<file path="config.mk">
export PLATFORM = asap7
export DESIGN_NAME = regfile_rename_flat
export DESIGN_NICKNAME = d
export VERILOG_FILES = /design/src/rtl/regfile_rename_pkg.sv /design/src/rtl/regfile_rename_if.sv /design/src/rtl/regfile_rename_read_port.sv /design/src/rtl/regfile_rename.sv /design/src/flat_wrapper.sv
export SDC_FILE = /design/constraint.sdc
export NUM_CORES = 2
export LEC_CHECK = 0
export BUFFER_PORTS_ARGS = -buffer_cell BUFx2_ASAP7_75t_R
export CAP_MARGIN = 20
export CORE_MARGIN = 2.5
export CORE_UTILIZATION = 30
export CORNER = BC
export CTS_BUF_LIST = BUFx4_ASAP7_75t_R
export DETAILED_ROUTE_END_ITERATION = 10
export MAX_ROUTING_LAYER = M5
export PLACE_DENSITY = 0.48
export SYNTH_ARGS = -nofsm -noshare
export SYNTH_HDL_FRONTEND = slang
export SYNTH_SLANG_ARGS = --single-unit
</file>
<file path="constraint.sdc">
# times in ps, capacitances in fF
create_clock -name clk_in -period 319 [get_ports clk_in]
set_input_delay 15.95 -clock clk_in [delete_from_list [all_inputs] [get_ports clk_in]]
set_output_delay 15.95 -clock clk_in [all_outputs]
set_load 3 [all_outputs]
</file>
<file path="src/rtl/regfile_rename_pkg.sv">
`default_nettype none
// ============================================================================
//  Module   : regfile_rename_pkg
//  Purpose  : Shared constants for the rename-tracking register file:
//             default geometry (register count, data/ROB widths, port counts)
//             and the hardwired zero-register index.
//  Ports    : none (package)
//  Options  : none
//  Revision : 1.0 - initial release
// ============================================================================
package regfile_rename_pkg;

    // Default geometry, shared by the top level and its bus interface.
    localparam int DEF_NUM_REGS   = 32;
    localparam int DEF_DATA_WIDTH = 32;
    localparam int DEF_ROB_WIDTH  = 4;
    localparam int DEF_NUM_READ   = 2;
    localparam int DEF_NUM_RENAME = 1;
    localparam int DEF_NUM_COMMIT = 1;

    // Architectural register 0 reads as zero and is never renamed.
    localparam int REG_ZERO = 0;

endpackage : regfile_rename_pkg
`default_nettype wire

</file>
<file path="src/rtl/regfile_rename_if.sv">
`default_nettype none
// ============================================================================
//  Module   : regfile_rename_if
//  Purpose  : Bus bundle between decoder/ROB (master) and the rename register
//             file (slave).
//  Ports    : rename  : from_decoder_write_enabled / _reg_id / _rob_id
//             commit  : from_rob_write_enabled / _reg_id / _rob_id / _data
//             read    : rd_addr -> to_decoder_data / _busy / _rob_id
//             All multi-channel fields are flattened, channel 0 in the LSBs.
//  Options  : none
//  Revision : 1.0 - initial release
// ============================================================================
interface regfile_rename_if
    import regfile_rename_pkg::*;
#(
    parameter int NUM_REGS   = DEF_NUM_REGS,
    parameter int DATA_WIDTH = DEF_DATA_WIDTH,
    parameter int ROB_WIDTH  = DEF_ROB_WIDTH,
    parameter int NUM_READ   = DEF_NUM_READ,
    parameter int NUM_RENAME = DEF_NUM_RENAME,
    parameter int NUM_COMMIT = DEF_NUM_COMMIT
);
    localparam int RAW = $clog2(NUM_REGS);

    logic [NUM_RENAME-1:0]            from_decoder_write_enabled;
    logic [NUM_RENAME*RAW-1:0]        from_decoder_reg_id;
    logic [NUM_RENAME*ROB_WIDTH-1:0]  from_decoder_rob_id;

    logic [NUM_COMMIT-1:0]            from_rob_write_enabled;
    logic [NUM_COMMIT*RAW-1:0]        from_rob_reg_id;
    logic [NUM_COMMIT*ROB_WIDTH-1:0]  from_rob_rob_id;
    logic [NUM_COMMIT*DATA_WIDTH-1:0] from_rob_data;

    logic [NUM_READ*RAW-1:0]          rd_addr;
    logic [NUM_READ*DATA_WIDTH-1:0]   to_decoder_data;
    logic [NUM_READ-1:0]              to_decoder_busy;
    logic [NUM_READ*ROB_WIDTH-1:0]    to_decoder_rob_id;

    modport master (
        output from_decoder_write_enabled, from_decoder_reg_id, from_decoder_rob_id,
        output from_rob_write_enabled, from_rob_reg_id, from_rob_rob_id, from_rob_data,
        output rd_addr,
        input  to_decoder_data, to_decoder_busy, to_decoder_rob_id
    );

    modport slave (
        input  from_decoder_write_enabled, from_decoder_reg_id, from_decoder_rob_id,
        input  from_rob_write_enabled, from_rob_reg_id, from_rob_rob_id, from_rob_data,
        input  rd_addr,
        output to_decoder_data, to_decoder_busy, to_decoder_rob_id
    );

endinterface : regfile_rename_if
`default_nettype wire

</file>
<file path="src/rtl/regfile_rename_read_port.sv">
`default_nettype none
// ============================================================================
//  Module   : regfile_read_port
//  Purpose  : One combinational decoder read port of the rename register file:
//             indexed read of data/busy/tag, plus an optional same-cycle
//             commit bypass.
//  Ports    : rd_addr_i            source register
//             data_q_i/busy_q_i/tag_q_i  registered file state
//             commit_*_i           same-cycle commit channels (bypass only)
//             data_o/busy_o/rob_id_o     read result
//  Options  : REGFILE_BYPASS_EN - forward same-cycle commit data to the read
//  Revision : 1.0 - initial release
// ============================================================================
module regfile_read_port
    import regfile_rename_pkg::*;
#(
    parameter int NUM_REGS   = DEF_NUM_REGS,
    parameter int DATA_WIDTH = DEF_DATA_WIDTH,
    parameter int ROB_WIDTH  = DEF_ROB_WIDTH,
    parameter int NUM_COMMIT = DEF_NUM_COMMIT,
    parameter int RAW        = $clog2(NUM_REGS)
) (
    input  wire logic [RAW-1:0]             rd_addr_i,
    input  wire logic [DATA_WIDTH-1:0]      data_q_i [NUM_REGS],
    input  wire logic [NUM_REGS-1:0]        busy_q_i,
    input  wire logic [ROB_WIDTH-1:0]       tag_q_i  [NUM_REGS],
`ifdef REGFILE_BYPASS_EN
    input  wire logic [NUM_COMMIT-1:0]            commit_valid_i,
    input  wire logic [NUM_COMMIT*RAW-1:0]        commit_reg_i,
    input  wire logic [NUM_COMMIT*ROB_WIDTH-1:0]  commit_tag_i,
    input  wire logic [NUM_COMMIT*DATA_WIDTH-1:0] commit_data_i,
`endif
    output logic      [DATA_WIDTH-1:0]      data_o,
    output logic                            busy_o,
    output logic      [ROB_WIDTH-1:0]       rob_id_o
);

    always_comb begin
        data_o   = data_q_i[rd_addr_i];
        busy_o   = busy_q_i[rd_addr_i];
        rob_id_o = tag_q_i[rd_addr_i];
`ifdef REGFILE_BYPASS_EN
        // Ascending scan: the youngest (highest) matching commit channel wins.
        // Busy is re-derived from the stored state each hit, so only the
        // surviving channel's tag decides whether the entry reads as ready.
        for (int c = 0; c < NUM_COMMIT; c++) begin
            if (commit_valid_i[c] && rd_addr_i != RAW'(REG_ZERO) &&
                commit_reg_i[c*RAW +: RAW] == rd_addr_i) begin
                data_o = commit_data_i[c*DATA_WIDTH +: DATA_WIDTH];
                busy_o = busy_q_i[rd_addr_i] &&
                         (tag_q_i[rd_addr_i] != commit_tag_i[c*ROB_WIDTH +: ROB_WIDTH]);
            end
        end
`endif
    end

endmodule : regfile_read_port
`default_nettype wire

</file>
<file path="src/rtl/regfile_rename.sv">
`default_nettype none
// ============================================================================
//  Module   : regfile_rename
//  Purpose  : Architectural register file with per-register busy bit and
//             rename tag. Decoder renames destinations, ROB commits results
//             with a tag-checked busy clear, flush drops all pending renames.
//  Ports    : clk_in       system clock
//             rst_in       asynchronous active-low reset
//             flush_input  misprediction flush (clears every busy bit)
//             bus          regfile_rename_if.slave (rename/commit/read)
//  Options  : REGFILE_BYPASS_EN - same-cycle commit-to-read forwarding
//  Revision : 1.0 - initial release
// ============================================================================
module regfile_rename
    import regfile_rename_pkg::*;
#(
    parameter int NUM_REGS   = DEF_NUM_REGS,
    parameter int DATA_WIDTH = DEF_DATA_WIDTH,
    parameter int ROB_WIDTH  = DEF_ROB_WIDTH,
    parameter int NUM_READ   = DEF_NUM_READ,
    parameter int NUM_RENAME = DEF_NUM_RENAME,
    parameter int NUM_COMMIT = DEF_NUM_COMMIT
) (
    input  wire logic       clk_in,
    input  wire logic       rst_in,
    input  wire logic       flush_input,
    regfile_rename_if.slave bus
);

    localparam int RAW = $clog2(NUM_REGS);

    logic [DATA_WIDTH-1:0] data_q [NUM_REGS];
    logic [DATA_WIDTH-1:0] data_d [NUM_REGS];
    logic [NUM_REGS-1:0]   busy_q;
    logic [NUM_REGS-1:0]   busy_d;
    logic [ROB_WIDTH-1:0]  tag_q  [NUM_REGS];
    logic [ROB_WIDTH-1:0]  tag_d  [NUM_REGS];

    logic [NUM_REGS-1:0]   clr;
    logic [RAW-1:0]        creg;
    logic [RAW-1:0]        rreg;

    always_comb begin
        data_d = data_q;
        tag_d  = tag_q;
        clr    = '0;
        creg   = '0;
        rreg   = '0;

        // Commits: data always lands (youngest channel last, so it wins).
        // The clear decision is overwritten per channel as well, so only the
        // youngest commit to a register gets to compare its tag.
        for (int c = 0; c < NUM_COMMIT; c++) begin
            creg = bus.from_rob_reg_id[c*RAW +: RAW];
            if (bus.from_rob_write_enabled[c] && creg != RAW'(REG_ZERO)) begin
                data_d[creg] = bus.from_rob_data[c*DATA_WIDTH +: DATA_WIDTH];
                clr[creg]    = busy_q[creg] &&
                               (tag_q[creg] == bus.from_rob_rob_id[c*ROB_WIDTH +: ROB_WIDTH]);
            end
        end
        busy_d = busy_q & ~clr;

        // Renames are applied after the clear so they take priority over it.
        // Flush discards them entirely (tags stay stale, busy decides).
        if (flush_input) begin
            busy_d = '0;
        end else begin
            for (int r = 0; r < NUM_RENAME; r++) begin
                rreg = bus.from_decoder_reg_id[r*RAW +: RAW];
                if (bus.from_decoder_write_enabled[r] && rreg != RAW'(REG_ZERO)) begin
                    busy_d[rreg] = 1'b1;
                    tag_d[rreg]  = bus.from_decoder_rob_id[r*ROB_WIDTH +: ROB_WIDTH];
                end
            end
        end
    end

    always_ff @(posedge clk_in or negedge rst_in) begin
        if (!rst_in) begin
            for (int i = 0; i < NUM_REGS; i++) begin
                data_q[i] <= '0;
                tag_q[i]  <= '0;
            end
            busy_q <= '0;
        end else begin
            data_q <= data_d;
            tag_q  <= tag_d;
            busy_q <= busy_d;
        end
    end

    for (genvar p = 0; p < NUM_READ; p++) begin : g_read
        regfile_read_port #(
            .NUM_REGS   (NUM_REGS),
            .DATA_WIDTH (DATA_WIDTH),
            .ROB_WIDTH  (ROB_WIDTH),
            .NUM_COMMIT (NUM_COMMIT),
            .RAW        (RAW)
        ) u_read_port (
            .rd_addr_i      (bus.rd_addr[p*RAW +: RAW]),
            .data_q_i       (data_q),
            .busy_q_i       (busy_q),
            .tag_q_i        (tag_q),
`ifdef REGFILE_BYPASS_EN
            .commit_valid_i (bus.from_rob_write_enabled),
            .commit_reg_i   (bus.from_rob_reg_id),
            .commit_tag_i   (bus.from_rob_rob_id),
            .commit_data_i  (bus.from_rob_data),
`endif
            .data_o         (bus.to_decoder_data[p*DATA_WIDTH +: DATA_WIDTH]),
            .busy_o         (bus.to_decoder_busy[p]),
            .rob_id_o       (bus.to_decoder_rob_id[p*ROB_WIDTH +: ROB_WIDTH])
        );
    end

endmodule : regfile_rename
`default_nettype wire

</file>
<file path="src/flat_wrapper.sv">
// flat-port wrapper written by rule: the top's interface ports become plain ports
module regfile_rename_flat import regfile_rename_pkg::*;
#(
    parameter int NUM_REGS   = DEF_NUM_REGS,
    parameter int DATA_WIDTH = DEF_DATA_WIDTH,
    parameter int ROB_WIDTH  = DEF_ROB_WIDTH,
    parameter int NUM_READ   = DEF_NUM_READ,
    parameter int NUM_RENAME = DEF_NUM_RENAME,
    parameter int NUM_COMMIT = DEF_NUM_COMMIT
)
  (clk_in, rst_in, flush_input, bus_from_decoder_write_enabled, bus_from_decoder_reg_id, bus_from_decoder_rob_id, bus_from_rob_write_enabled, bus_from_rob_reg_id, bus_from_rob_rob_id, bus_from_rob_data, bus_rd_addr, bus_to_decoder_data, bus_to_decoder_busy, bus_to_decoder_rob_id);
  regfile_rename_if #(.NUM_REGS(NUM_REGS), .DATA_WIDTH(DATA_WIDTH), .ROB_WIDTH(ROB_WIDTH), .NUM_READ(NUM_READ), .NUM_RENAME(NUM_RENAME), .NUM_COMMIT(NUM_COMMIT)) bus_i ();
  input  wire logic clk_in;
  input  wire logic rst_in;
  input  wire logic flush_input;
  input wire logic [$bits(bus_i.from_decoder_write_enabled)-1:0] bus_from_decoder_write_enabled;
  input wire logic [$bits(bus_i.from_decoder_reg_id)-1:0] bus_from_decoder_reg_id;
  input wire logic [$bits(bus_i.from_decoder_rob_id)-1:0] bus_from_decoder_rob_id;
  input wire logic [$bits(bus_i.from_rob_write_enabled)-1:0] bus_from_rob_write_enabled;
  input wire logic [$bits(bus_i.from_rob_reg_id)-1:0] bus_from_rob_reg_id;
  input wire logic [$bits(bus_i.from_rob_rob_id)-1:0] bus_from_rob_rob_id;
  input wire logic [$bits(bus_i.from_rob_data)-1:0] bus_from_rob_data;
  input wire logic [$bits(bus_i.rd_addr)-1:0] bus_rd_addr;
  output wire logic [$bits(bus_i.to_decoder_data)-1:0] bus_to_decoder_data;
  output wire logic [$bits(bus_i.to_decoder_busy)-1:0] bus_to_decoder_busy;
  output wire logic [$bits(bus_i.to_decoder_rob_id)-1:0] bus_to_decoder_rob_id;
  assign bus_i.from_decoder_write_enabled = bus_from_decoder_write_enabled;
  assign bus_i.from_decoder_reg_id = bus_from_decoder_reg_id;
  assign bus_i.from_decoder_rob_id = bus_from_decoder_rob_id;
  assign bus_i.from_rob_write_enabled = bus_from_rob_write_enabled;
  assign bus_i.from_rob_reg_id = bus_from_rob_reg_id;
  assign bus_i.from_rob_rob_id = bus_from_rob_rob_id;
  assign bus_i.from_rob_data = bus_from_rob_data;
  assign bus_i.rd_addr = bus_rd_addr;
  assign bus_to_decoder_data = bus_i.to_decoder_data;
  assign bus_to_decoder_busy = bus_i.to_decoder_busy;
  assign bus_to_decoder_rob_id = bus_i.to_decoder_rob_id;
  regfile_rename #(.NUM_REGS(NUM_REGS), .DATA_WIDTH(DATA_WIDTH), .ROB_WIDTH(ROB_WIDTH), .NUM_READ(NUM_READ), .NUM_RENAME(NUM_RENAME), .NUM_COMMIT(NUM_COMMIT)) u_core (.clk_in(clk_in), .rst_in(rst_in), .flush_input(flush_input), .bus(bus_i));
endmodule
</file>
==> qor.yml <==
setup_path:
  endpoint_kind: "output pin"
  cp_top_family: "compound AO/OA/AOI/OAI gates"
  worstReg2RegStart: "u_core.tag_q[83]"
  cp_max_fo: 3
  startpoint: "u_core.data_q[642]"
  cp.required_ps: 303
  r2r_cells: 14
  path_class: "register to output pin"
  cp_slowest_cell: "DFFASRHQNx1"
  arrival_ps: 317
  crit_chain: "NAND2x1 > OA211x2 > OR3x1 > OA211x2 > OR3x1 > OA21x2 > BUFx6f"
  start_kind: "register"
  path_buf_inv: 1
  cp.depth: 7
  max_stage_delay_ps: 50
floorplanning:
  core_area_sq_um: 3640
  start_util: 0.302
  placementRows: 223
  die_x_microns: 65.5
  die_h_microns: 65.5
  die_area_sq_um: 4290
  ios: 139
cts:
  clock_path_buffers: 4
  clk_latency_ps: 114
  path_clk_slew_ps: 13
  cts-root-buf: "BUFx4"
  tritoncts: "done"
  clock-sinks: 1148
  numCtsBuffers: 217
  htree_levels: 4
drt:
  post_drt_wl_per_cell_microns: 3.57
  drtIter0Drc: 2438
  antenna_left: 0
  drc: 0
  drtPass1Iterations: 8
  wirelength_microns: 39700
  via_per_inst: 8.32
  vias: 92700
sta:
  fmax_mhz: 3000
  tightest_slew_ps: 292
  hold-worst-slack_ps: 16.4
  setup_viol: 59
  maxSlewHeadroom: 0.0879
  skew_ps: 9.57
  finalCritPeriodShare: 1.04
  rsz0062_at_grt: "true"
  slew_violations: 0
  worst_slack_ps: -14.3
  final_hold_viol_count: 0
  fin_crit_ps: 333
yosys:
  synth-seq-area-share: 0.396
  synth_top_area_cell: "DFFASRHQNx1"
  synthCells: 8640
  synth_seq_cells: 1148
  synth_top_area_frac: 0.396
  netlist_area_sq_um: 1100
  ys.flop_type: "DFFASRHQNx1"
  avgSynthCellArea_sq_um: 0.127
  synth.distinct_cells: 36
  synth-async-reset-ratio: 1.00
  yosysWarnings: 1
  yosys-top-cells-area: "DFFASRHQNx1, AO21x1, NOR2x1"
placed_design:
  hpwl_microns: 25900
  gp_congestion: 0.643
  place_worst_setup_slack_ps: 4.59
  place.port_buffers: 138
job:
  max_cap_viol_count: 0
grt:
  grt_pass1_wl_microns: 54700
  grt_overflow: 0
  grt_usage: 0.138
  grt_pass1_vias: 77200
  grt_max_degree: 81
pwr:
  seqPwrFrac: 0.410
  vdd_drop_max_uv: 5140
  p_leak_uw: 0.663
  netSwitchingFraction: 0.339
  p_per_area_nw_per_um2: 15400
  power.switching_uw: 6510
  power.internal_uw: 12700
  combPwrFrac: 0.354
  clockPowerShare: 0.236
outcome:
  violations: "negative setup slack"
  status: "complete, but fails checks"
finish:
  diodes: 0
  mostFrequentLayoutCells: "AO21x1, DFFASRHQNx1, TIEHIx1"
  layout.cells.most_common: "AO21x1"
  fin_util: 0.343
  layout-drive-gt1-share: 0.310
  nets: 10400
  syn_to_final_growth_pct: 13.8
min_path:
  hold_class: "input pin to register"
  worstHoldStart: "bus_from_rob_rob_id[3]"
  hold_depth: 9
metrics by stage:
step / instances / TNS, ps / area (sq um) / total power [uW]
finish: 11100 / -326 / 1250 / 19200
global route: 11100 / -2048 / 1250 / 19800
CTS: 11100 / -1845 / 1250 / 19100
detailed placement: 10200 / 0 / 1170 / 14200
global placement: 10200 / -0.0265 / 1170 / 14200
floorplan: 9787 / 0 / 1150 / 13200
per-layer routing:
layer	share of wire	vias up	wire length [microns]	GRT usage
M3	0.48	6246	19100	0.216
M4	0.11	537	4240	0.0254
M7	0	-	0	-
M2	0.39	54200	15600	0.262
M1	-	31600	-	-
M6	0	0	0	-
M5	0.019	0	748	0.0132
synth_stat cells (all sizes together), types with 4 or more instances:
cell and instances:
AO33 6, OAI22 72, OR3 303, AND2 639, AND4 24, INV 381
OR4 6, NAND2 734, NOR2 1128, AND3 74, OR5 4, AOI21 70
OA21 291, OAI21 71, AO32 13, BUF 874, AO21 2077, DFFASRHQN 1148
OA211 707, AO221 7
layout make-up:
cell class	count	area, sq um
multi-input cells	6236	582
well taps	671	19.6
clock buffers	303	30.9
tie cells	1148	50.2
inverters	381	17.0
flip-flops and latches	1148	435
fillers	17700	2390
clock inverters	63	3.83
repair buffers	1188	112
cells by family after synthesis:
logic type	after synthesis	share of synthesized area
compound gates	3316	0.295
simple gates	2917	0.233
buf+inv	1255	0.0754
flops	1148	0.396
xor+xnor	3	0.000464
other cells	1	0.0000398
power groups by stage:
stage	clock (uW)	sequential, uW	combinational [uW]
after global placement	0	8000	6170
after global routing	4800	7960	7080
final	4530	7880	6810
after detailed placement	0	8000	6200
after CTS	4580	7870	6700
after floorplan	0	7820	5390
tightest hold or removal path: stages:
cell	delay, ps
BUFx2	10
BUFx2	12
BUFx2	13
BUFx2	14
XNOR2x1	9
BUFx2	13
AND3x2	27
BUFx12f	18
AOI21x1	8
worst paths after layout:
path | to | slack, ps
min in group asynchronous | u_core.tag_q[26] | 26
worst min-delay path | u_core.busy_q[2] | 16
worst max register to register | u_core.busy_q[9] | 15
worst min register to register | u_core.tag_q[93] | 49
max in group asynchronous | u_core.data_q[577] | 161
worst max-delay path | bus_to_decoder_data[2] | -14
flip-flops by register name, indices dropped and copies added (netlist names):
register / count
u_core.data_q: 992
u_core.busy_q: 32
u_core.tag_q: 124
what timing repair did:
item | 4_1_cts | 5_1_grt
pin swaps | 56 | 47
gates resized for setup | 159 | 9
endpoints found under the setup margin | 74 | 89
hold endpoints to repair | 2296 | 14
hold buffers | 421 | 1
setup buffers | 122 | 30
(Power assumes the default switching activity.)
